`config.mk`:
```
export PLATFORM = asap7
export DESIGN_NAME = fetch_stage_flat
export DESIGN_NICKNAME = d
export VERILOG_FILES = /design/src/rtl/fetch_stage_if.sv /design/src/rtl/fetch_stage.sv /design/src/flat_wrapper.sv
export SDC_FILE = /design/constraint.sdc
export NUM_CORES = 1
export LEC_CHECK = 0
export BUFFER_PORTS_ARGS = -buffer_cell BUFx2_ASAP7_75t_R
export CAP_MARGIN = 20
export CELL_PAD_IN_SITES_DETAIL_PLACEMENT = 0
export CELL_PAD_IN_SITES_GLOBAL_PLACEMENT = 1
export CORE_ASPECT_RATIO = 2
export CORE_MARGIN = 1
export CORE_UTILIZATION = 36
export CORNER = BC
export DETAILED_ROUTE_END_ITERATION = 7
export GPL_TIMING_DRIVEN = 0
export HOLD_SLACK_MARGIN = 12.0
export PLACE_DENSITY_LB_ADDON = 0.1
export SLEW_MARGIN = 10
export SYNTH_ARGS = -nofsm -noshare
export SYNTH_HDL_FRONTEND = slang
export SYNTH_SLANG_ARGS = --single-unit
```
`constraint.sdc`:
```
# times in ps, capacitances in fF
create_clock -name CLK -period 230 [get_ports CLK]
set_input_delay 46 -clock CLK [delete_from_list [all_inputs] [get_ports CLK]]
set_output_delay 46 -clock CLK [all_outputs]
set_load 1 [all_outputs]
```
`src/rtl/fetch_stage_if.sv`:
```
// Package and interface shared by the instruction-fetch stage.
//
// fetch_pkg
//   ifid_t     : IF|ID pipeline latch contents (imemload, pc_plus), 64 bits.
//
// fetch_stage_if : every non-clock signal of the fetch stage.
//   iREN        fetch -> cache   instruction read enable
//   iaddr       fetch -> cache   fetch address (the PC)
//   ihit        cache -> fetch   iload is valid this cycle
//   iload       cache -> fetch   instruction word
//   stall       hazard -> fetch  hold PC and IF|ID
//   redirect    EX|MEM -> fetch  taken branch/jump resolved
//   redirect_pc EX|MEM -> fetch  redirect target (low two bits ignored)
//   halt        MEM|WB -> fetch  halt instruction retired
//   ifid        fetch -> decode  registered IF|ID latch
//   ifid_valid  fetch -> decode  latch holds a real instruction
// The master modport is the fetch stage itself; slave is its environment.

package fetch_pkg;
    typedef struct packed {
        logic [31:0] imemload;
        logic [31:0] pc_plus;
    } ifid_t;
endpackage

interface fetch_stage_if;
    import fetch_pkg::*;

    logic        iREN;
    logic [31:0] iaddr;
    logic        ihit;
    logic [31:0] iload;
    logic        stall;
    logic        redirect;
    logic [31:0] redirect_pc;
    logic        halt;
    ifid_t       ifid;
    logic        ifid_valid;

    modport master (
        output iREN, iaddr, ifid, ifid_valid,
        input  ihit, iload, stall, redirect, redirect_pc, halt
    );

    modport slave (
        input  iREN, iaddr, ifid, ifid_valid,
        output ihit, iload, stall, redirect, redirect_pc, halt
    );
endinterface

```
`src/rtl/fetch_stage.sv`:
```
// Instruction-fetch stage of the five-stage pipeline.
// Owns the program counter, drives the instruction-cache request and
// produces the registered IF|ID latch consumed by decode.
//
// Parameters
//   PC_INIT : PC loaded on reset (word aligned).
// Ports
//   CLK     : clock, all state updates on the rising edge
//   RST     : synchronous reset, active-high
//   bus     : fetch_stage_if.master (cache request/response, hazard,
//             redirect, halt and the IF|ID latch outputs)
//
// Per-edge priority: reset, halt (sticky), redirect, stall, hit, miss.

module fetch_stage
    import fetch_pkg::*;
#(
    parameter logic [31:0] PC_INIT = 32'h0000_0000
) (
    input  logic          CLK,
    input  logic          RST,
    fetch_stage_if.master bus
);

    logic [31:0] pc;
    ifid_t       ifidQ;
    logic        ifidValidQ;
    logic        halted;
    logic [31:0] pcPlus4;

    // 32-bit modulo add: 0xFFFF_FFFC wraps to 0 with no carry-out kept.
    assign pcPlus4 = pc + 32'd4;

    assign bus.iaddr      = pc;
    assign bus.iREN       = !halted;
    assign bus.ifid       = ifidQ;
    assign bus.ifid_valid = ifidValidQ;

    // NOTE: every state register below uses non-blocking assignment so all
    // of them sample the pre-edge values of one another; blocking here would
    // make pc + 4 see an already-updated pc and change behaviour with order.
    always_ff @(posedge CLK) begin
        if (RST) begin
            pc         <= PC_INIT;
            ifidQ      <= '0;
            ifidValidQ <= 1'b0;
            halted     <= 1'b0;
        end else if (halted || bus.halt) begin
            // Once halted, fetch freezes until reset; a nop fills IF|ID.
            halted     <= 1'b1;
            ifidQ      <= '0;
            ifidValidQ <= 1'b0;
        end else if (bus.redirect) begin
            // Redirect wins over stall: the instruction being fetched is on
            // the wrong path, so it is dropped and a bubble goes to decode.
            pc         <= bus.redirect_pc & 32'hFFFF_FFFC;
            ifidQ      <= '0;
            ifidValidQ <= 1'b0;
        end else if (bus.stall) begin
            pc         <= pc;
            ifidQ      <= ifidQ;
            ifidValidQ <= ifidValidQ;
        end else if (bus.ihit) begin
            ifidQ.imemload <= bus.iload;
            ifidQ.pc_plus  <= pcPlus4;
            ifidValidQ     <= 1'b1;
            pc             <= pcPlus4;
        end else begin
            // Miss: retry the same address; iload is never sampled here so
            // an undefined word on the bus cannot leak into IF|ID.
            ifidQ      <= '0;
            ifidValidQ <= 1'b0;
        end
    end

endmodule

```
`src/flat_wrapper.sv`:
```
// flat-port wrapper written by rule: the top's interface ports become plain ports
module fetch_stage_flat import fetch_pkg::*;
#(
    parameter logic [31:0] PC_INIT = 32'h0000_0000
)
  (CLK, RST, bus_iREN, bus_iaddr, bus_ifid, bus_ifid_valid, bus_ihit, bus_iload, bus_stall, bus_redirect, bus_redirect_pc, bus_halt);
  fetch_stage_if bus_i ();
  input  logic CLK;
  input  logic RST;
  output wire logic [$bits(bus_i.iREN)-1:0] bus_iREN;
  output wire logic [$bits(bus_i.iaddr)-1:0] bus_iaddr;
  output wire logic [$bits(bus_i.ifid)-1:0] bus_ifid;
  output wire logic [$bits(bus_i.ifid_valid)-1:0] bus_ifid_valid;
  input wire logic [$bits(bus_i.ihit)-1:0] bus_ihit;
  input wire logic [$bits(bus_i.iload)-1:0] bus_iload;
  input wire logic [$bits(bus_i.stall)-1:0] bus_stall;
  input wire logic [$bits(bus_i.redirect)-1:0] bus_redirect;
  input wire logic [$bits(bus_i.redirect_pc)-1:0] bus_redirect_pc;
  input wire logic [$bits(bus_i.halt)-1:0] bus_halt;
  assign bus_iREN = bus_i.iREN;
  assign bus_iaddr = bus_i.iaddr;
  assign bus_ifid = bus_i.ifid;
  assign bus_ifid_valid = bus_i.ifid_valid;
  assign bus_i.ihit = bus_ihit;
  assign bus_i.iload = bus_iload;
  assign bus_i.stall = bus_stall;
  assign bus_i.redirect = bus_redirect;
  assign bus_i.redirect_pc = bus_redirect_pc;
  assign bus_i.halt = bus_halt;
  fetch_stage #(.PC_INIT(PC_INIT)) u_core (.CLK(CLK), .RST(RST), .bus(bus_i));
endmodule
```
`asap7_excerpts/config.mk`:
```
# From asap7/config.mk (excerpt)
# The design's config.mk overrides what is set with ?=.
export DONT_USE_CELLS          = *x1p*_ASAP7* *xp*_ASAP7*
export DONT_USE_CELLS          += SDF* ICG*
export PLACE_DENSITY ?= 0.60
export MIN_ROUTING_LAYER       ?= M2
export MIN_CLK_ROUTING_LAYER   ?= M4
export MAX_ROUTING_LAYER       ?= M7
```
`asap7_excerpts/tech.lef`:
```
# From asap7/lef/asap7_tech_1x_201209.lef (excerpt)
LAYER M1
  TYPE ROUTING ;
  DIRECTION VERTICAL ;
  PITCH 0.036 ;
  WIDTH 0.018 ;
END M1
LAYER M2
  TYPE ROUTING ;
  DIRECTION HORIZONTAL ;
  WIDTH 0.018 ;
  PITCH 0.045 0.036 ;
END M2
LAYER M3
  TYPE ROUTING ;
  DIRECTION VERTICAL ;
  PITCH 0.036 ;
  WIDTH 0.018 ;
END M3
LAYER M4
  TYPE ROUTING ;
  DIRECTION HORIZONTAL ;
  PITCH 0.048 ;
  WIDTH 0.024 ;
END M4
LAYER M5
  TYPE ROUTING ;
  DIRECTION VERTICAL ;
  PITCH 0.048 ;
  WIDTH 0.024 ;
END M5
LAYER M6
  TYPE ROUTING ;
  DIRECTION HORIZONTAL ;
  PITCH 0.064 ;
  WIDTH 0.032 ;
END M6
LAYER M7
  TYPE ROUTING ;
  DIRECTION VERTICAL ;
  PITCH 0.064 ;
  WIDTH 0.032 ;
  TYPE ROUTING ;
  DIRECTION VERTICAL ;
END M7
# From asap7/lef/asap7sc7p5t_28_R_1x_220121a.lef (excerpt)
SITE asap7sc7p5t
  CLASS CORE ;
  SIZE 0.054 BY 0.270 ;
END asap7sc7p5t
```
`asap7_excerpts/setRC.tcl`:
```
# From asap7/setRC.tcl (excerpt)
# kohm/um and fF/um, for estimates until the routed wires are extracted.
set_layer_rc -layer M2 -resistance 4.62311E-02 -capacitance 1.84542E-01
set_layer_rc -layer M3 -resistance 3.63251E-02 -capacitance 1.53955E-01
set_layer_rc -layer M4 -resistance 2.03083E-02 -capacitance 1.89434E-01
set_layer_rc -layer M5 -resistance 1.93005E-02 -capacitance 1.71593E-01
set_layer_rc -layer M6 -resistance 1.18619E-02 -capacitance 1.76146E-01
set_layer_rc -layer M7 -resistance 1.25311E-02 -capacitance 1.47030E-01
set_wire_rc -signal -resistance 3.23151E-02 -capacitance 1.73323E-01
set_wire_rc -clock -resistance 5.13971E-02 -capacitance 1.44549E-01
```
`asap7_excerpts/cells.lib`:
```
/* Excerpt of the cell library that the flow read, with its values unchanged. Cells: for some kinds
   of gate, the type with the most instances after synthesis of run 1. Some cells of the worst setup
   path after layout of run 1 are included. Delay tables are given for some arcs of that path, cut
   to the rows and columns near its slews and loads. The other tables are samples, cut to their
   first index points. All files have the units and conditions of the first. Everything else is left
   out. */
/* asap7/lib/NLDM/asap7sc7p5t_AO_RVT_FF_nldm_211120.lib.gz */
library (asap7sc7p5t_AO_RVT_FF_nldm_211120) {
  delay_model : table_lookup;
  capacitive_load_unit (1,ff);
  leakage_power_unit : "1pW";
  time_unit : "1ps";
  voltage_unit : "1V";
  nom_temperature : 0;
  nom_voltage : 0.77;
  operating_conditions (PVT_0P77V_0C) {
    process : 1;
    temperature : 0;
    voltage : 0.77;
  }
  lu_table_template (delay_template_7x7_x1) {
    variable_1 : input_net_transition;
    variable_2 : total_output_net_capacitance;
  }
  cell (AO22x1_ASAP7_75t_R) {
    area : 0.13122;
    leakage_power () {
      value : 71.8776;
    }
    pin (Y) {
      direction : output;
      function : "(A1 * A2) + (B1 * B2)";
    }
    pin (A1) {
      direction : input;
      capacitance : 0.415121;
    }
    pin (A2) {
      direction : input;
      capacitance : 0.451093;
    }
    pin (B1) {
      direction : input;
      capacitance : 0.439486;
    }
    pin (B2) {
      direction : input;
      capacitance : 0.466129;
    }
  }
  cell (AOI211x1_ASAP7_75t_R) {
    area : 0.17496;
    pin (Y) {
      direction : output;
      function : "(!A1 * !B * !C) + (!A2 * !B * !C)";
      timing () {
        related_pin : "A2";
        timing_sense : negative_unate;
        timing_type : combinational;
        cell_rise (delay_template_7x7_x1) {
          index_1 ("10, 20, 40");
          index_2 ("0.72, 1.44, 2.88");
          values ( \
            "10.3902, 13.2441, 18.8018", \
            "11.7207, 14.8588, 20.5633", \
            "13.521, 17.0448, 23.4006" \
          );
        }
      }
    }
    pin (A1) {
      direction : input;
      capacitance : 0.91577;
    }
    pin (A2) {
      direction : input;
      capacitance : 0.997;
    }
    pin (B) {
      direction : input;
      capacitance : 0.975073;
    }
    pin (C) {
      direction : input;
      capacitance : 1.05968;
    }
  }
}
/* asap7/lib/NLDM/asap7sc7p5t_INVBUF_RVT_FF_nldm_220122.lib.gz */
library (asap7sc7p5t_INVBUF_RVT_FF_nldm_211120) {
  lu_table_template (delay_template_7x7_x1) {
    variable_1 : input_net_transition;
    variable_2 : total_output_net_capacitance;
  }
  cell (BUFx2_ASAP7_75t_R) {
    area : 0.0729;
    leakage_power () {
      value : 86.9786;
    }
    pin (Y) {
      direction : output;
      function : "A";
    }
    pin (A) {
      direction : input;
      capacitance : 0.577042;
    }
  }
  cell (BUFx6f_ASAP7_75t_R) {
    area : 0.1458;
    pin (Y) {
      direction : output;
      function : "A";
      timing () {
        related_pin : "A";
        timing_sense : positive_unate;
        timing_type : combinational;
        cell_fall (delay_template_7x7_x1) {
          index_1 ("5, 10");
          index_2 ("2.88, 5.76, 11.52");
          values ( \
            "11.6621, 13.293, 16.0337", \
            "13.3651, 14.9841, 17.745" \
          );
        }
      }
    }
    pin (A) {
      direction : input;
      capacitance : 1.33316;
    }
  }
  cell (INVx1_ASAP7_75t_R) {
    area : 0.04374;
    leakage_power () {
      value : 32.6162;
    }
    pin (Y) {
      direction : output;
      function : "!A";
    }
    pin (A) {
      direction : input;
      capacitance : 0.683716;
    }
  }
}
/* asap7/lib/NLDM/asap7sc7p5t_OA_RVT_FF_nldm_211120.lib.gz */
library (asap7sc7p5t_OA_RVT_FF_nldm_211120) {
  lu_table_template (delay_template_7x7_x1) {
    variable_1 : input_net_transition;
    variable_2 : total_output_net_capacitance;
  }
  cell (OA21x2_ASAP7_75t_R) {
    area : 0.10206;
    pin (Y) {
      direction : output;
      function : "(A1 * B) + (A2 * B)";
      timing () {
        related_pin : "A2";
        timing_sense : positive_unate;
        timing_type : combinational;
        cell_rise (delay_template_7x7_x1) {
          index_1 ("10, 20, 40");
          index_2 ("1.44, 2.88, 5.76");
          values ( \
            "16.5926, 19.1316, 23.4977", \
            "19.3188, 21.8512, 26.2193", \
            "23.0486, 25.6471, 30.0836" \
          );
        }
      }
    }
    pin (A1) {
      direction : input;
      capacitance : 0.618357;
    }
    pin (A2) {
      direction : input;
      capacitance : 0.64849;
    }
    pin (B) {
      direction : input;
      capacitance : 0.636321;
    }
  }
}
/* asap7/lib/NLDM/asap7sc7p5t_SIMPLE_RVT_FF_nldm_211120.lib.gz */
library (asap7sc7p5t_SIMPLE_RVT_FF_nldm_250407) {
  lu_table_template (delay_template_7x7) {
    variable_1 : input_net_transition;
    variable_2 : total_output_net_capacitance;
  }
  power_lut_template (power_template_7x7) {
    variable_1 : input_transition_time;
    variable_2 : total_output_net_capacitance;
  }
  cell (AND2x2_ASAP7_75t_R) {
    area : 0.08748;
    cell_leakage_power : 91.3895;
    leakage_power () {
      value : 91.3895;
    }
    pin (Y) {
      direction : output;
      function : "(A * B)";
      internal_power () {
        related_pin : "B";
        rise_power (power_template_7x7) {
          index_1 ("5, 10");
          index_2 ("1.44, 2.88");
          values ( \
            "0.577474, 0.596758", \
            "0.568742, 0.585598" \
          );
        }
      }
    }
    pin (A) {
      direction : input;
      capacitance : 0.565527;
    }
    pin (B) {
      direction : input;
      capacitance : 0.577011;
    }
  }
  cell (OR2x2_ASAP7_75t_R) {
    area : 0.08748;
    pin (Y) {
      direction : output;
      function : "(A) + (B)";
      timing () {
        related_pin : "B";
        timing_sense : positive_unate;
        timing_type : combinational;
        cell_fall (delay_template_7x7) {
          index_1 ("10, 20, 40");
          index_2 ("1.44, 2.88");
          values ( \
            "17.7157, 20.1673", \
            "20.7449, 23.1828", \
            "25.3558, 27.8826" \
          );
        }
      }
    }
    pin (A) {
      direction : input;
      capacitance : 0.574119;
    }
    pin (B) {
      direction : input;
      capacitance : 0.572042;
    }
  }
  cell (OR3x1_ASAP7_75t_R) {
    area : 0.08748;
    pin (Y) {
      direction : output;
      function : "(A) + (B) + (C)";
      timing () {
        related_pin : "B";
        timing_sense : positive_unate;
        timing_type : combinational;
        cell_fall (delay_template_7x7) {
          index_1 ("20, 40, 80");
          index_2 ("1.44, 2.88, 5.76");
          values ( \
            "25.0305, 29.2927, 36.6892", \
            "28.6273, 33.0291, 40.5594", \
            "34.216, 38.7115, 46.3394" \
          );
        }
      }
    }
    pin (A) {
      direction : input;
      capacitance : 0.653695;
    }
    pin (B) {
      direction : input;
      capacitance : 0.613187;
    }
    pin (C) {
      direction : input;
      capacitance : 0.646268;
    }
  }
  cell (OR4x1_ASAP7_75t_R) {
    area : 0.10206;
    pin (Y) {
      direction : output;
      function : "(A) + (B) + (C) + (D)";
      timing () {
        related_pin : "B";
        timing_sense : positive_unate;
        timing_type : combinational;
        cell_fall (delay_template_7x7) {
          index_1 ("10, 20");
          index_2 ("2.88, 5.76, 11.52");
          values ( \
            "32.2623, 40.1823, 54.3012", \
            "34.3977, 42.3257, 56.4516" \
          );
        }
      }
    }
    pin (A) {
      direction : input;
      capacitance : 0.65693;
    }
    pin (B) {
      direction : input;
      capacitance : 0.613645;
    }
    pin (C) {
      direction : input;
      capacitance : 0.612334;
    }
    pin (D) {
      direction : input;
      capacitance : 0.630443;
    }
  }
}
/* asap7/lib/NLDM/asap7sc7p5t_SEQ_RVT_FF_nldm_220123.lib */
library (asap7sc7p5t_SEQ_RVT_FF_nldm_220123) {
  lu_table_template (delay_template_7x7) {
    variable_1 : input_net_transition;
    variable_2 : total_output_net_capacitance;
  }
  power_lut_template (passive_power_template_7x1) {
    variable_1 : input_transition_time;
  }
  cell (DFFHQNx1_ASAP7_75t_R) {
    area : 0.2916;
    leakage_power () {
      value : 150.698;
    }
    pin (QN) {
      direction : output;
      function : "IQN";
    }
    pin (CLK) {
      direction : input;
      capacitance : 0.52201;
      internal_power () {
        when : "(!D * !QN)";
        fall_power (passive_power_template_7x1) {
          index_1 ("5, 10");
          values ( \
            "0.729938, 0.724046" \
          );
        }
      }
    }
    pin (D) {
      direction : input;
      capacitance : 0.62135;
    }
    ff (IQN,IQNN) {
      clocked_on : "CLK";
      next_state : "!D";
    }
  }
  cell (DFFHQNx2_ASAP7_75t_R) {
    area : 0.30618;
    pin (QN) {
      direction : output;
      function : "IQN";
      timing () {
        related_pin : "CLK";
        timing_sense : non_unate;
        timing_type : rising_edge;
        cell_fall (delay_template_7x7) {
          index_1 ("10, 20, 40");
          index_2 ("2.88, 5.76, 11.52");
          values ( \
            "45.5373, 52.0612, 61.8517", \
            "48.2708, 54.794, 64.5851", \
            "52.2227, 58.7419, 68.5314" \
          );
        }
      }
    }
    pin (CLK) {
      direction : input;
      capacitance : 0.521959;
    }
    pin (D) {
      direction : input;
      capacitance : 0.621553;
    }
    ff (IQN,IQNN) {
      clocked_on : "CLK";
      next_state : "!D";
    }
  }
}
```
=== Cells and area after synthesis of run 1, for the excerpt's cell types ===
{| class="wikitable"
|+ Cells by type
! library cell !! number !! area of all instances (µm²)
|-
| INVx1 || 102 || 4.461
|-
| DFFHQNx1 || 94 || 27.410
|-
| AND2x2 || 59 || 5.161
|-
| BUFx2 || 40 || 2.916
|-
| AO22x1 || 39 || 5.118
|-
| OR3x1 || 25 || 2.187
|-
| OA21x2 || 12 || 1.225
|-
| OR4x1 || 11 || 1.123
|-
| AOI211x1 || 10 || 1.750
|-
| OR2x2 || 10 || 0.875
|-
| BUFx6f || 4 || 0.583
|-
| other types (19) || 158 || 17.350
|-
| all cells || 564 || 70.159
|}

=== Worst setup path after layout of run 1, arc by arc ===
Extracted parasitics: loads include the wires, and delays are computed at the effective capacitance, not at the whole load.

* Path type: register to register
* Clock arrival at the launching flip-flop: 50.1 ps

{| class="wikitable"
|+ Arc by arc
! library cell !! pins !! transitions !! wire delay to the input (ps) !! input transition (ps) !! fanout !! load capacitance (fF) !! arc delay (ps) !! arrival at the output (ps)
|-
| DFFHQNx2 || CLK to QN || rise to fall || 0.0 || 23.0 || 6 || 5.34 || 54.1 || 104.2
|-
| OR3x1 || B to Y || fall to fall || 0.9 || 28.7 || 2 || 1.49 || 26.7 || 131.8
|-
| OR4x1 || D to Y || fall to fall || 0.1 || 12.9 || 4 || 3.06 || 34.6 || 166.5
|-
| OR2x2 || B to Y || fall to fall || 0.4 || 22.7 || 1 || 1.37 || 21.2 || 188.1
|-
| BUFx6f || A to Y || fall to fall || 0.1 || 8.0 || 7 || 7.77 || 14.7 || 202.8
|-
| OR4x1 || B to Y || fall to fall || 1.5 || 11.7 || 3 || 3.07 || 33.1 || 237.4
|-
| AOI211x1 || A2 to Y || fall to rise || 0.2 || 22.5 || 1 || 0.88 || 12.6 || 250.2
|-
| OA21x2 || A2 to Y || rise to rise || 0.1 || 22.2 || 1 || 0.72 || 18.5 || 268.8
|}

* Data arrival time: 268.9 ps
* Data required time: 272.8 ps
* Setup slack: 4.0 ps

==> flow_summary.rst, run 1 <==
.. list-table::
   :header-rows: 1

   * - Metric
     - Value
   * - Outcome
     - completed
   * - Via total after detailed routing
     - around 5.7k
   * - All-Layer GR Usage
     - between 9 and 10%
   * - TritonCTS clock tree
     - built
   * - Standby leakage power
     - roughly 56 nW
   * - Unrepaired setup endpoints after global routing
     - false
   * - Most common cell in the netlist
     - INVx1_ASAP7_75t_R
   * - DR WL/cell
     - between 2 and 2.5 um
   * - Share of total power in the clock network
     - roughly a third
   * - R2R depth
     - 7
   * - Fin crit share
     - 98.28%
   * - Ys Warns
     - 1
   * - Pin count of the biggest net entering global routing
     - 16
   * - Number of DRC markers in iteration 0
     - around 110
   * - Post-route ant nets
     - 0
   * - Via count of the first global-routing pass
     - roughly 5.5k
   * - Top-Level Pins
     - between 150 and 200
   * - Sum of M4 wire segment lengths after detailed routing
     - approximately 170 um
   * - Final number of hold-violating endpoints
     - 0
   * - Mapped cell area
     - between 70 and 80 um2
   * - Synth area leader
     - DFFHQNx1_ASAP7_75t_R
   * - Initial DRT Pass Iterations
     - 4
   * - Post-route setup TNS
     - 0 ps
   * - Die outline width
     - 11.87 um
   * - Worst max-slew margin expressed relative to the limit
     - about 76%
   * - Setup Viol. Count Final
     - 0
   * - Clock skew after layout
     - between 4 and 5 ps
   * - Design internal power
     - between 0.9 and 1 mW
   * - Count of different cell masters after synthesis
     - 30
   * - H-tree depth reported by CTS
     - 3
   * - Cell Count, Final, Fillers Out
     - between 900 and 1k
   * - Area fraction of the dominant cell type after synthesis
     - roughly two fifths
   * - Power spent charging and discharging nets
     - between 0.3 and 0.4 mW
   * - Die footprint
     - roughly 260 um2
   * - Clock period minus final worst setup slack
     - 226.0 ps
   * - Starting density of the core
     - between 30 and 40%
   * - Worst Path Arrival
     - approximately 270 ps
   * - Signed area change from the synthesized netlist to the final layout
     - 28.22%
   * - Register-to-register path setup slack
     - just under 4 ps
   * - Cell Count Post-Placement
     - 870
   * - CP Max Fanout
     - 7
   * - Crit path required time
     - roughly 270 ps
   * - Origin of the worst setup path
     - u_core.bus.iaddr[9]$_SDFFE_PP0P_
   * - Type of element launching the critical path
     - flop
   * - Routed WL
     - 2127 um
   * - Class of the most critical hold timing path
     - in -> reg
   * - Comb pwr share
     - 15.6%
   * - Avg Inst Size Synth
     - 0.1244 um2
   * - Most numerous cell types in the synthesized netlist
     - INVx1_ASAP7_75t_R, DFFHQNx1_ASAP7_75t_R, AND2x2_ASAP7_75t_R
   * - Clock-pin slew on the worst setup and hold paths
     - approximately 23 ps
   * - Register area share after synthesis
     - 39.07%
   * - Share of layout cells above drive strength 1
     - between 40% and 50%
   * - Routability cong.
     - about 0.54
   * - Row count
     - 72
   * - M3 WL post-DR
     - about 1200 um
   * - Die Height
     - approximately 22 um
   * - Number of register bits inferred by synthesis
     - 94
   * - Syn Inst Count
     - 564
   * - Final-stage net count
     - between 800 and 900
   * - Length of routed wiring on M2
     - about 670 um
   * - End of the worst register-to-register path
     - u_core.bus.iaddr[27]$_SDFFE_PP0P_
   * - Wire length of the first global-routing pass
     - ~3100 um
   * - Core Region
     - 191.1 um2
   * - Max-capacitance violation count
     - 0
   * - Crit path to
     - u_core.bus.iaddr[27]$_SDFFE_PP0P_
   * - Prevailing post-synth register cell
     - DFFHQNx1_ASAP7_75t_R
   * - Count of clock tree sinks
     - 94
   * - Number of buffers inserted during clock tree synthesis
     - 9
   * - Max frequency
     - 4.424 GHz
   * - Clock insertion delay at the later pin of the skew report
     - between 50 and 60 ps
   * - Class of the most critical setup path
     - reg -> reg
   * - Share of total power consumed by net switching
     - roughly a quarter
   * - Transition time at the pin with the least slew margin
     - 75.60 ps
   * - Fraction of synthesis flops using an asynchronous set or reset pin
     - 0%
   * - Buffer type at the clock tree root
     - BUFx4_ASAP7_75t_R
   * - Cell types with the largest area share after synthesis
     - DFFHQNx1_ASAP7_75t_R, AND2x2_ASAP7_75t_R, AO22x1_ASAP7_75t_R, INVx1_ASAP7_75t_R, BUFx2_ASAP7_75t_R
   * - Number of max-slew violations in the final report
     - 0
   * - Total DRC errors in the routed layout
     - 0
   * - Pwr/cell area
     - around 14,000 nW/um2
   * - DPL Wire Length
     - 1677 um
   * - Maximum clock insertion buffer count
     - 2
   * - Startpoint of the most critical register-to-register path
     - u_core.bus.iaddr[9]$_SDFFE_PP0P_
   * - Flop pwr share
     - between 40 and 50%
   * - Number of port buffers
     - between 150 and 200
   * - Hold-fix buffer count after cts
     - 0
   * - Total grt overflow
     - 0
   * - Via density per instance
     - 6.302
   * - Critical Path End Type
     - flop
   * - Number of antenna cells inserted
     - 0
   * - Max rail drop VDD
     - approximately 4200 uV
## worst min path at each step
stage	start	endpoint	slack, ps	cells after the start
after detailed placement	u_core.bus.ifid[4]$_SDFFE_PP0N_	u_core.bus.ifid[4]$_SDFFE_PP0N_	45	2
final	bus_redirect_pc[22]	u_core.bus.iaddr[22]$_SDFFE_PP0P_	16	3
after global placement	u_core.bus.ifid[18]$_SDFFE_PP0N_	u_core.bus.ifid[18]$_SDFFE_PP0N_	45	2
after floorplan	u_core.bus.ifid[12]$_SDFFE_PP0N_	u_core.bus.ifid[12]$_SDFFE_PP0N_	44	2
after global routing	bus_redirect_pc[22]	u_core.bus.iaddr[22]$_SDFFE_PP0P_	15	3
after CTS	bus_redirect_pc[22]	u_core.bus.iaddr[22]$_SDFFE_PP0P_	14	3
## critical path, stage by stage, from the launching register on
cell                  delay, ps
DFFHQNx2_ASAP7_75t_R         54
OR3x1_ASAP7_75t_R            27
OR4x1_ASAP7_75t_R            35
OR2x2_ASAP7_75t_R            21
BUFx6f_ASAP7_75t_R           15
OR4x1_ASAP7_75t_R            33
AOI211x1_ASAP7_75t_R         13
OA21x2_ASAP7_75t_R           18
## layer usage
metal	vias to the layer above	share of wire (%)	track usage, %
M3	311	56	23.71
M7	-	0	0
M2	3032	31	16.97
M6	0	0	0
M4	94	7.8	2.837
M1	2264	-	-
M5	2	4.5	3.776
## cells by family (layout without fill, tap and decap cells)
logic type                after synthesis  in the layout  share of synthesized area, %
other                                   1              4                       0.06234
xor gates and xnor gates               13             13                         2.972
DFF                                    94             94                         39.07
AOI/OAI and AO/OA                     147            147                         25.67
and+or+nand+nor                       163            163                         20.89
buffers and inverters                 146            340                         11.35
## cells in the final DEF (no fill, tap or decap), types with 2 or more instances in the layout
cell type	n
AOI211x1_ASAP7_75t_R	10
AO221x1_ASAP7_75t_R	5
BUFx12_ASAP7_75t_R	2
OR2x2_ASAP7_75t_R	10
AND4x1_ASAP7_75t_R	7
OA211x2_ASAP7_75t_R	15
BUFx3_ASAP7_75t_R	21
OR5x1_ASAP7_75t_R	4
INVx1_ASAP7_75t_R	102
OAI22x1_ASAP7_75t_R	3
NAND2x1_ASAP7_75t_R	26
AND2x2_ASAP7_75t_R	58
AND3x1_ASAP7_75t_R	4
BUFx6f_ASAP7_75t_R	2
BUFx4_ASAP7_75t_R	9
AO32x1_ASAP7_75t_R	11
OR3x1_ASAP7_75t_R	25
DFFHQNx2_ASAP7_75t_R	9
TIELOx1_ASAP7_75t_R	4
XNOR2x2_ASAP7_75t_R	12
AO22x1_ASAP7_75t_R	39
AOI21x1_ASAP7_75t_R	10
BUFx2_ASAP7_75t_R	200
NOR2x1_ASAP7_75t_R	16
AO21x1_ASAP7_75t_R	23
OA22x2_ASAP7_75t_R	7
OR4x1_ASAP7_75t_R	11
DFFHQNx1_ASAP7_75t_R	85
INVx3_ASAP7_75t_R	2
OAI21x1_ASAP7_75t_R	10
OA21x2_ASAP7_75t_R	12
## through the flow
| stage | util, % | hold slack (ps) | power [mW] | cell area [um2] | setup slack, ps |
|---|---|---|---|---|---|
| after CTS | 46.82 | 13.79 | 1.301 | 89.45 | 1.143 |
| final | 47.08 | 16.09 | 1.301 | 89.96 | 3.962 |
| after detailed placement | 45.06 | 45.36 | 0.8644 | 86.09 | -19.67 |
| after floorplan | - | 43.86 | 0.7971 | 70.30 | -1.110 |
| after global routing | 47.08 | 14.93 | 1.332 | 89.96 | 0.7376 |
| after global placement | 45.06 | 44.90 | 0.8639 | 86.09 | -18.30 |
## repair_timing
action / 4_1_cts / 5_1_grt
setup buffers: 12 / 9
endpoints found under the setup margin: 17 / 9
pin swaps: 3 / 9
resized for setup: 8 / 1
## state kept, by name, indices dropped and copies added, names as in the netlist
register               count
u_core.bus.ifid           62
u_core.bus.iaddr          30
u_core.bus.ifid_valid      1
u_core.halted              1
## power groups by stage
| stage | clock network (mW) | registers (mW) | logic [mW] |
|---|---|---|---|
| after floorplan | 0 | 0.673 | 0.124 |
| after global placement | 0 | 0.677 | 0.187 |
| after detailed placement | 0 | 0.677 | 0.188 |
| after CTS | 0.453 | 0.648 | 0.200 |
| after global routing | 0.471 | 0.649 | 0.212 |
| final | 0.450 | 0.648 | 0.203 |
## final cells by class
cell class                 instances  area [um2]
timing repair buffer             180       13.43
tap                              144       4.199
multi-input combinational        323       34.80
sequential                        94       27.54
clock buffer                      13       1.895
inverter                         102       4.461
tie                                4      0.1750
clock inverter                     3      0.2479
buffer                            42       3.208
fill                            1104       101.1
No activity file was read; power rests on OpenSTA's default activity.
==> run 2: changes to the inputs <==
- CORE_ASPECT_RATIO: 2 -> 1.75
- CORE_MARGIN: 1 -> not set
==> flow_summary.rst, run 2 (synthesis gave the netlist of run 1 again) <==
.. list-table::
   :header-rows: 1

   * - Metric
     - Value
   * - Post-Route Utilization
     - between 40% and 50%
   * - Most common cell after layout, fill and taps aside
     - BUFx2_ASAP7_75t_R
   * - Core Region
     - 192.3 um2
   * - Standby leakage power
     - about 56 nW
   * - Total DRC errors in the routed layout
     - 0
   * - Number of buffers inserted during clock tree synthesis
     - 9
   * - Largest stage delay on the critical path
     - 40 ps
   * - Die footprint
     - around 260 um2
   * - Origin of the worst setup path
     - u_core.bus.iaddr[19]$_SDFFE_PP0P_
   * - Routing usage on M3
     - around 23%
   * - Starting density of the core
     - between 30% and 40%
   * - Critical Path End Type
     - flop
   * - Fraction of M4 tracks used by global routing
     - around 2.7%
   * - Most used cell, CP
     - OR5x1_ASAP7_75t_R
   * - Max rail drop VDD
     - between 4000 and 5000 uV
   * - Worst hold margin
     - 15.43 ps
   * - Worst max-slew margin expressed relative to the limit
     - 76.47%
   * - Class of the most critical hold timing path
     - in -> reg
   * - M2 Usage GRT
     - around 17%
   * - Wire length of the first global-routing pass
     - around 3000 um
   * - End of the worst register-to-register path
     - u_core.bus.ifid[30]$_SDFFE_PP0N_
   * - Count of clock tree sinks
     - between 90 and 100
   * - Routability cong.
     - roughly 0.54
   * - Global-route layer with the greatest usage
     - M3
   * - Share of layout cells above drive strength 1
     - between 40% and 50%
   * - Most frequent cells in the layout
     - BUFx2_ASAP7_75t_R, INVx1_ASAP7_75t_R, DFFHQNx1_ASAP7_75t_R
   * - Unrepaired setup endpoints after global routing
     - false
   * - Clock skew after layout
     - ~4.4 ps
   * - Pwr/cell area
     - 13,450 nW/um2
   * - Final number of hold-violating endpoints
     - 0
   * - Crit path to
     - u_core.bus.ifid[30]$_SDFFE_PP0N_
   * - Register cell area after layout
     - ~28 um2
   * - Final-stage net count
     - 823
   * - Outcome
     - completed
   * - Clock-pin slew on the worst setup and hold paths
     - 22 ps
   * - Maximum clock insertion buffer count
     - 2
   * - Multi-input logic area
     - around 35 um2
   * - CP Max Fanout
     - 7
   * - Top-Level Pins
     - between 150 and 200
   * - Pin count of the biggest net entering global routing
     - 14
   * - Max-capacitance violation count
     - 0
   * - Max frequency
     - between 4 and 5 GHz
   * - Initial DRT Pass Iterations
     - 2
   * - DR WL/cell
     - between 2 and 2.5 um
   * - TritonCTS clock tree
     - built
   * - Register-to-register path setup slack
     - ~5.3 ps
   * - Routed WL
     - between 2000 and 2500 um
   * - Number of max-slew violations in the final report
     - 0
   * - Number of flip-flops under the largest register name
     - a little over 60
   * - Hold-critical path depth
     - 3
   * - Fill cells
     - about 1.1k
   * - Via total after detailed routing
     - 5,708
   * - Type of element launching the critical path
     - flop
   * - DPL Wire Length
     - ~1600 um
   * - Via density per instance
     - about 6.4
   * - Via count of the first global-routing pass
     - approximately 5.6k
   * - Fin crit share
     - between 90% and 100%
   * - Die outline width
     - 12.55 um
   * - Final total power
     - between 1 and 1.5 mW
   * - Cell type of the slowest stage on the worst timing path
     - DFFHQNx1_ASAP7_75t_R
   * - Startpoint of the most critical register-to-register path
     - u_core.bus.iaddr[19]$_SDFFE_PP0P_
   * - Crit path required time
     - roughly 270 ps
   * - Number of DRC markers in iteration 0
     - 86
   * - Buffer type at the clock tree root
     - BUFx4_ASAP7_75t_R
   * - Clock period minus final worst setup slack
     - 224.7 ps
   * - All-Layer GR Usage
     - ~9.6%
   * - Number of port buffers
     - ~160
   * - Total grt overflow
     - 0
   * - Post-route ant nets
     - 0
   * - Die Height
     - 20.47 um
   * - R2R depth
     - 7
   * - H-tree depth reported by CTS
     - 3
   * - Signed area change from the synthesized netlist to the final layout
     - 26.72%
   * - Cells along the critical path
     - BUFx6f > OR5x1 > OR5x1 > OR3x2 > BUFx3 > XNOR2x2 > AO32x1
   * - Clock insertion delay at the later pin of the skew report
     - around 50 ps
   * - Number of antenna cells inserted
     - 0
   * - Transition time at the pin with the least slew margin
     - 75.29 ps
   * - Worst Path Arrival
     - between 200 and 300 ps
   * - Setup Viol. Count Final
     - 0
   * - Class of the most critical setup path
     - reg -> reg
   * - Row count
     - just under 70
## run 2: worst min path at each step
stage | slack [ps] | from | endpoint
4_1_cts | 15 | bus_redirect_pc[22] | u_core.bus.iaddr[22]$_SDFFE_PP0P_
6_report | 15 | bus_redirect_pc[22] | u_core.bus.iaddr[22]$_SDFFE_PP0P_
2_1_floorplan | 44 | u_core.bus.ifid[12]$_SDFFE_PP0N_ | u_core.bus.ifid[12]$_SDFFE_PP0N_
3_5_place_dp | 45 | u_core.bus.ifid[4]$_SDFFE_PP0N_ | u_core.bus.ifid[4]$_SDFFE_PP0N_
3_3_place_gp | 45 | u_core.bus.ifid[18]$_SDFFE_PP0N_ | u_core.bus.ifid[18]$_SDFFE_PP0N_
5_1_grt | 15 | bus_redirect_pc[22] | u_core.bus.iaddr[22]$_SDFFE_PP0P_
## run 2: timing repair
action | 4_1_cts | 5_1_grt
hold buffers | 0 | 0
cloned | 0 | 0
setup buffers | 15 | 2
pin swaps | 2 | 5
resized for setup | 8 | 2
setup endpoints to repair | 16 | 7
## run 2: metal layers
metal	up-vias	wire length, um
M1	2256	-
M2	3025	690
M3	332	1144
M4	95	130
M5	0	89
M6	0	0
M7	-	0
## run 2: layout make-up
class,count,share of cell area [%]
clock buffers,13,1.541
tie cells,4,0.1968
inverters,102,5.018
plain buffers,43,3.772
repair buffers,176,14.71
clock inverters,1,0.08199
multi-input cells,323,39.24
well taps,136,4.460
flip-flops and latches,94,30.98
## run 2: where the power goes
group	total [mW]	switching [mW]	leakage [nW]	internal [mW]
Sequential	0.648	0.0138	15.8	0.634
Combinational	0.202	0.103	38.7	0.0994
Clock	0.346	0.204	1.09	0.142
## run 2: critical path: cells and delay by family, from the launching register on
kind,cells,cell delay [ps]
compound gates,1,17
xor+xnor,1,19
buf+inv,2,35
flops,1,40
simple gates,3,103
## run 2: stage by stage
| step | worst slack (ps) | setup TNS (ps) | instance area (um2) | std cells |
|---|---|---|---|---|
| 6_report | 5.293 | 0 | 88.91 | 892 |
| 5_1_grt | 0.3271 | 0 | 88.91 | 892 |
| 4_1_cts | 0.2342 | 0 | 88.73 | 891 |
| 3_5_place_dp | -19.22 | -333.8 | 85.86 | 862 |
| 3_3_place_gp | -18.80 | -319.2 | 85.86 | 862 |
| 2_1_floorplan | -1.110 | -1.893 | 70.30 | 567 |
==> run 3: changes to the inputs <==
- CORE_UTILIZATION: 36 -> 40
- clock period: 230 -> 220 ps (I/O delays scaled with it)
==> flow_summary.rst, run 3 (synthesis gave the netlist of run 1 again) <==
.. list-table::
   :header-rows: 1

   * - Metric
     - Value
   * - Die Height
     - about 20 um
   * - Post-layout worst setup margin
     - slightly above 1 ps
   * - Post-route setup TNS
     - 0 ps
   * - Wire length of the first global-routing pass
     - around 3000 um
   * - Via count of the first global-routing pass
     - roughly 5.5k
   * - Number of flip-flops under the largest register name
     - between 60 and 70
   * - Die footprint
     - about 230 um2
   * - Transition time at the pin with the least slew margin
     - 80.12 ps
   * - Max rail drop VDD
     - 4577 uV
   * - Initial DRT Pass Iterations
     - 4
   * - All-Layer GR Usage
     - between 10% and 20%
   * - Pwr/cell area
     - around 15,000 nW/um2
   * - Class of the most critical hold timing path
     - in -> reg
   * - Post-route ant nets
     - 0
   * - Pin count of the biggest net entering global routing
     - 18
   * - Total DRC errors in the routed layout
     - 0
   * - Row count
     - 64
   * - DR WL/cell
     - 2.208 um
   * - Clock insertion delay at the later pin of the skew report
     - just over 50 ps
   * - Family of cells with the greatest summed delay on the critical path
     - simple AND/OR/NAND/NOR gates
   * - Critical Path End Type
     - flop
   * - Maximum clock insertion buffer count
     - 2
   * - Post-detailed-placement cell area
     - 85.69 um2
   * - Number of port buffers
     - about 160
   * - Unrepaired setup endpoints after global routing
     - true
   * - Die outline width
     - 12.01 um
   * - Routed WL
     - roughly 2000 um
   * - Type of element launching the critical path
     - flop
   * - Fin crit share
     - roughly 100%
   * - Number of DRC markers in iteration 0
     - 91
   * - Clock-pin slew on the worst setup and hold paths
     - between 20 and 25 ps
   * - Cells along the critical path
     - OR4x1 > OR5x1 > OR3x2 > AND2x4 > AO221x1 > OA211x2
   * - Most common cell after layout, fill and taps aside
     - BUFx2_ASAP7_75t_R
   * - Core Region
     - around 170 um2
   * - Top-Level Pins
     - between 150 and 200
   * - Worst path bufs/invs
     - 0
   * - Number of antenna cells inserted
     - 0
   * - Setup Viol. Count Final
     - 0
   * - Multi-input logic area
     - about 35 um2
   * - Number of max-slew violations in the final report
     - 0
   * - Fill cells
     - about 1.0k
   * - Largest stage delay on the critical path
     - 52 ps
   * - Class of the most critical setup path
     - reg -> reg
   * - Signed area change from the synthesized netlist to the final layout
     - 30.03%
   * - Final std cell area, no fill
     - 91.23 um2
   * - Crit path required time
     - between 200 and 300 ps
   * - Worst max-slew margin expressed relative to the limit
     - between 70% and 80%
   * - Routability cong.
     - around 0.53
   * - Count of clock tree sinks
     - 94
   * - Buffer type at the clock tree root
     - BUFx4_ASAP7_75t_R
   * - TritonCTS clock tree
     - built
   * - Worst Path Arrival
     - ~270 ps
   * - Max-capacitance violation count
     - 0
   * - Clock period minus final worst setup slack
     - approximately 220 ps
   * - Total grt overflow
     - 0
   * - Number of buffers inserted during clock tree synthesis
     - 9
   * - Via density per instance
     - approximately 6.5
   * - Post-Route Utilization
     - approximately 53%
   * - Final-stage net count
     - 835
   * - Cell type of the slowest stage on the worst timing path
     - DFFHQNx1_ASAP7_75t_R
   * - Share of layout cells above drive strength 1
     - 49.22%
   * - Clock skew after layout
     - 4.292 ps
   * - H-tree depth reported by CTS
     - 3
   * - Starting density of the core
     - 40.86%
   * - DP Worst Slack
     - -29.29 ps
   * - Most frequent cells in the layout
     - BUFx2_ASAP7_75t_R, INVx1_ASAP7_75t_R, DFFHQNx1_ASAP7_75t_R
   * - CP Max Fanout
     - 6
   * - Register cell area after layout
     - ~28 um2
   * - Max frequency
     - about 4.6 GHz
   * - Final number of hold-violating endpoints
     - 0
   * - Outcome
     - completed
   * - DPL Wire Length
     - around 1600 um
   * - Standby leakage power
     - approximately 60 nW
   * - Via total after detailed routing
     - approximately 5.8k
-- run 3: cell count changes in the layout (fill, tap and decap cells not counted), sizes merged --
cell	change
BUF	+11
CKINVDC	+2
INV	+1
-- run 3: final cells by class --
class                           count  area share (%)
Buffer                             41           3.356
Clock buffer                       12           2.046
Clock inverter                      4           1.007
Inverter                          102           4.891
Multi-Input combinational cell    323           38.37
Sequential cell                    94           30.24
Tap cell                          128           4.091
Tie cell                            4          0.1918
Timing Repair Buffer              190           15.81
-- run 3: final timing paths --
kind,startpoint,end,slack (ps),cells after the start
worst min register to register,u_core.bus.ifid[4]$_SDFFE_PP0N_,u_core.bus.ifid[4]$_SDFFE_PP0N_,46,2
worst max-delay path,u_core.bus.iaddr[22]$_SDFFE_PP0P_,u_core.bus.iaddr[29]$_SDFFE_PP0P_,1,6
worst min-delay path,bus_redirect_pc[22],u_core.bus.iaddr[22]$_SDFFE_PP0P_,13,3
worst max register to register,u_core.bus.iaddr[22]$_SDFFE_PP0P_,u_core.bus.iaddr[29]$_SDFFE_PP0P_,1,6
-- run 3: worst min-delay path: cells and delay by family --
| kind | cells | cell delay [ps] |
|---|---|---|
| buffers and inverters | 1 | 12 |
| AO/OA/AOI/OAI | 2 | 19 |
-- run 3: per-stage QoR --
stage | hold WS, ps | std cells | total power, mW
4_1_cts | 12.23 | 891 | 1.393
6_report | 13.46 | 898 | 1.393
2_1_floorplan | 43.86 | 567 | 0.8337
3_3_place_gp | 44.79 | 854 | 0.9011
3_5_place_dp | 44.90 | 854 | 0.9019
5_1_grt | 12.50 | 898 | 1.422
-- run 3: timing repair --
action                                  in CTS  in global routing
cloned                                       0                  0
gates resized for setup                     10                  7
setup buffers                               23                  8
hold buffers                                 0                  0
pin swaps                                   10                 15
endpoints found under the setup margin      32                 12
-- run 3: metal layers --
layer	up-vias	GRT usage [%]	routed length [um]
M7	-	0	0
M6	0	0	0
M5	2	3.140	81
M4	94	2.391	131
M3	328	24.09	1098
M2	3097	18.88	671
M1	2282	-	-
-- run 3: report_power, final --
group,leakage (nW),internal [mW],switching (mW)
registers,16.0,0.662,0.0133
clock network,2.05,0.244,0.258
logic,40.7,0.107,0.108
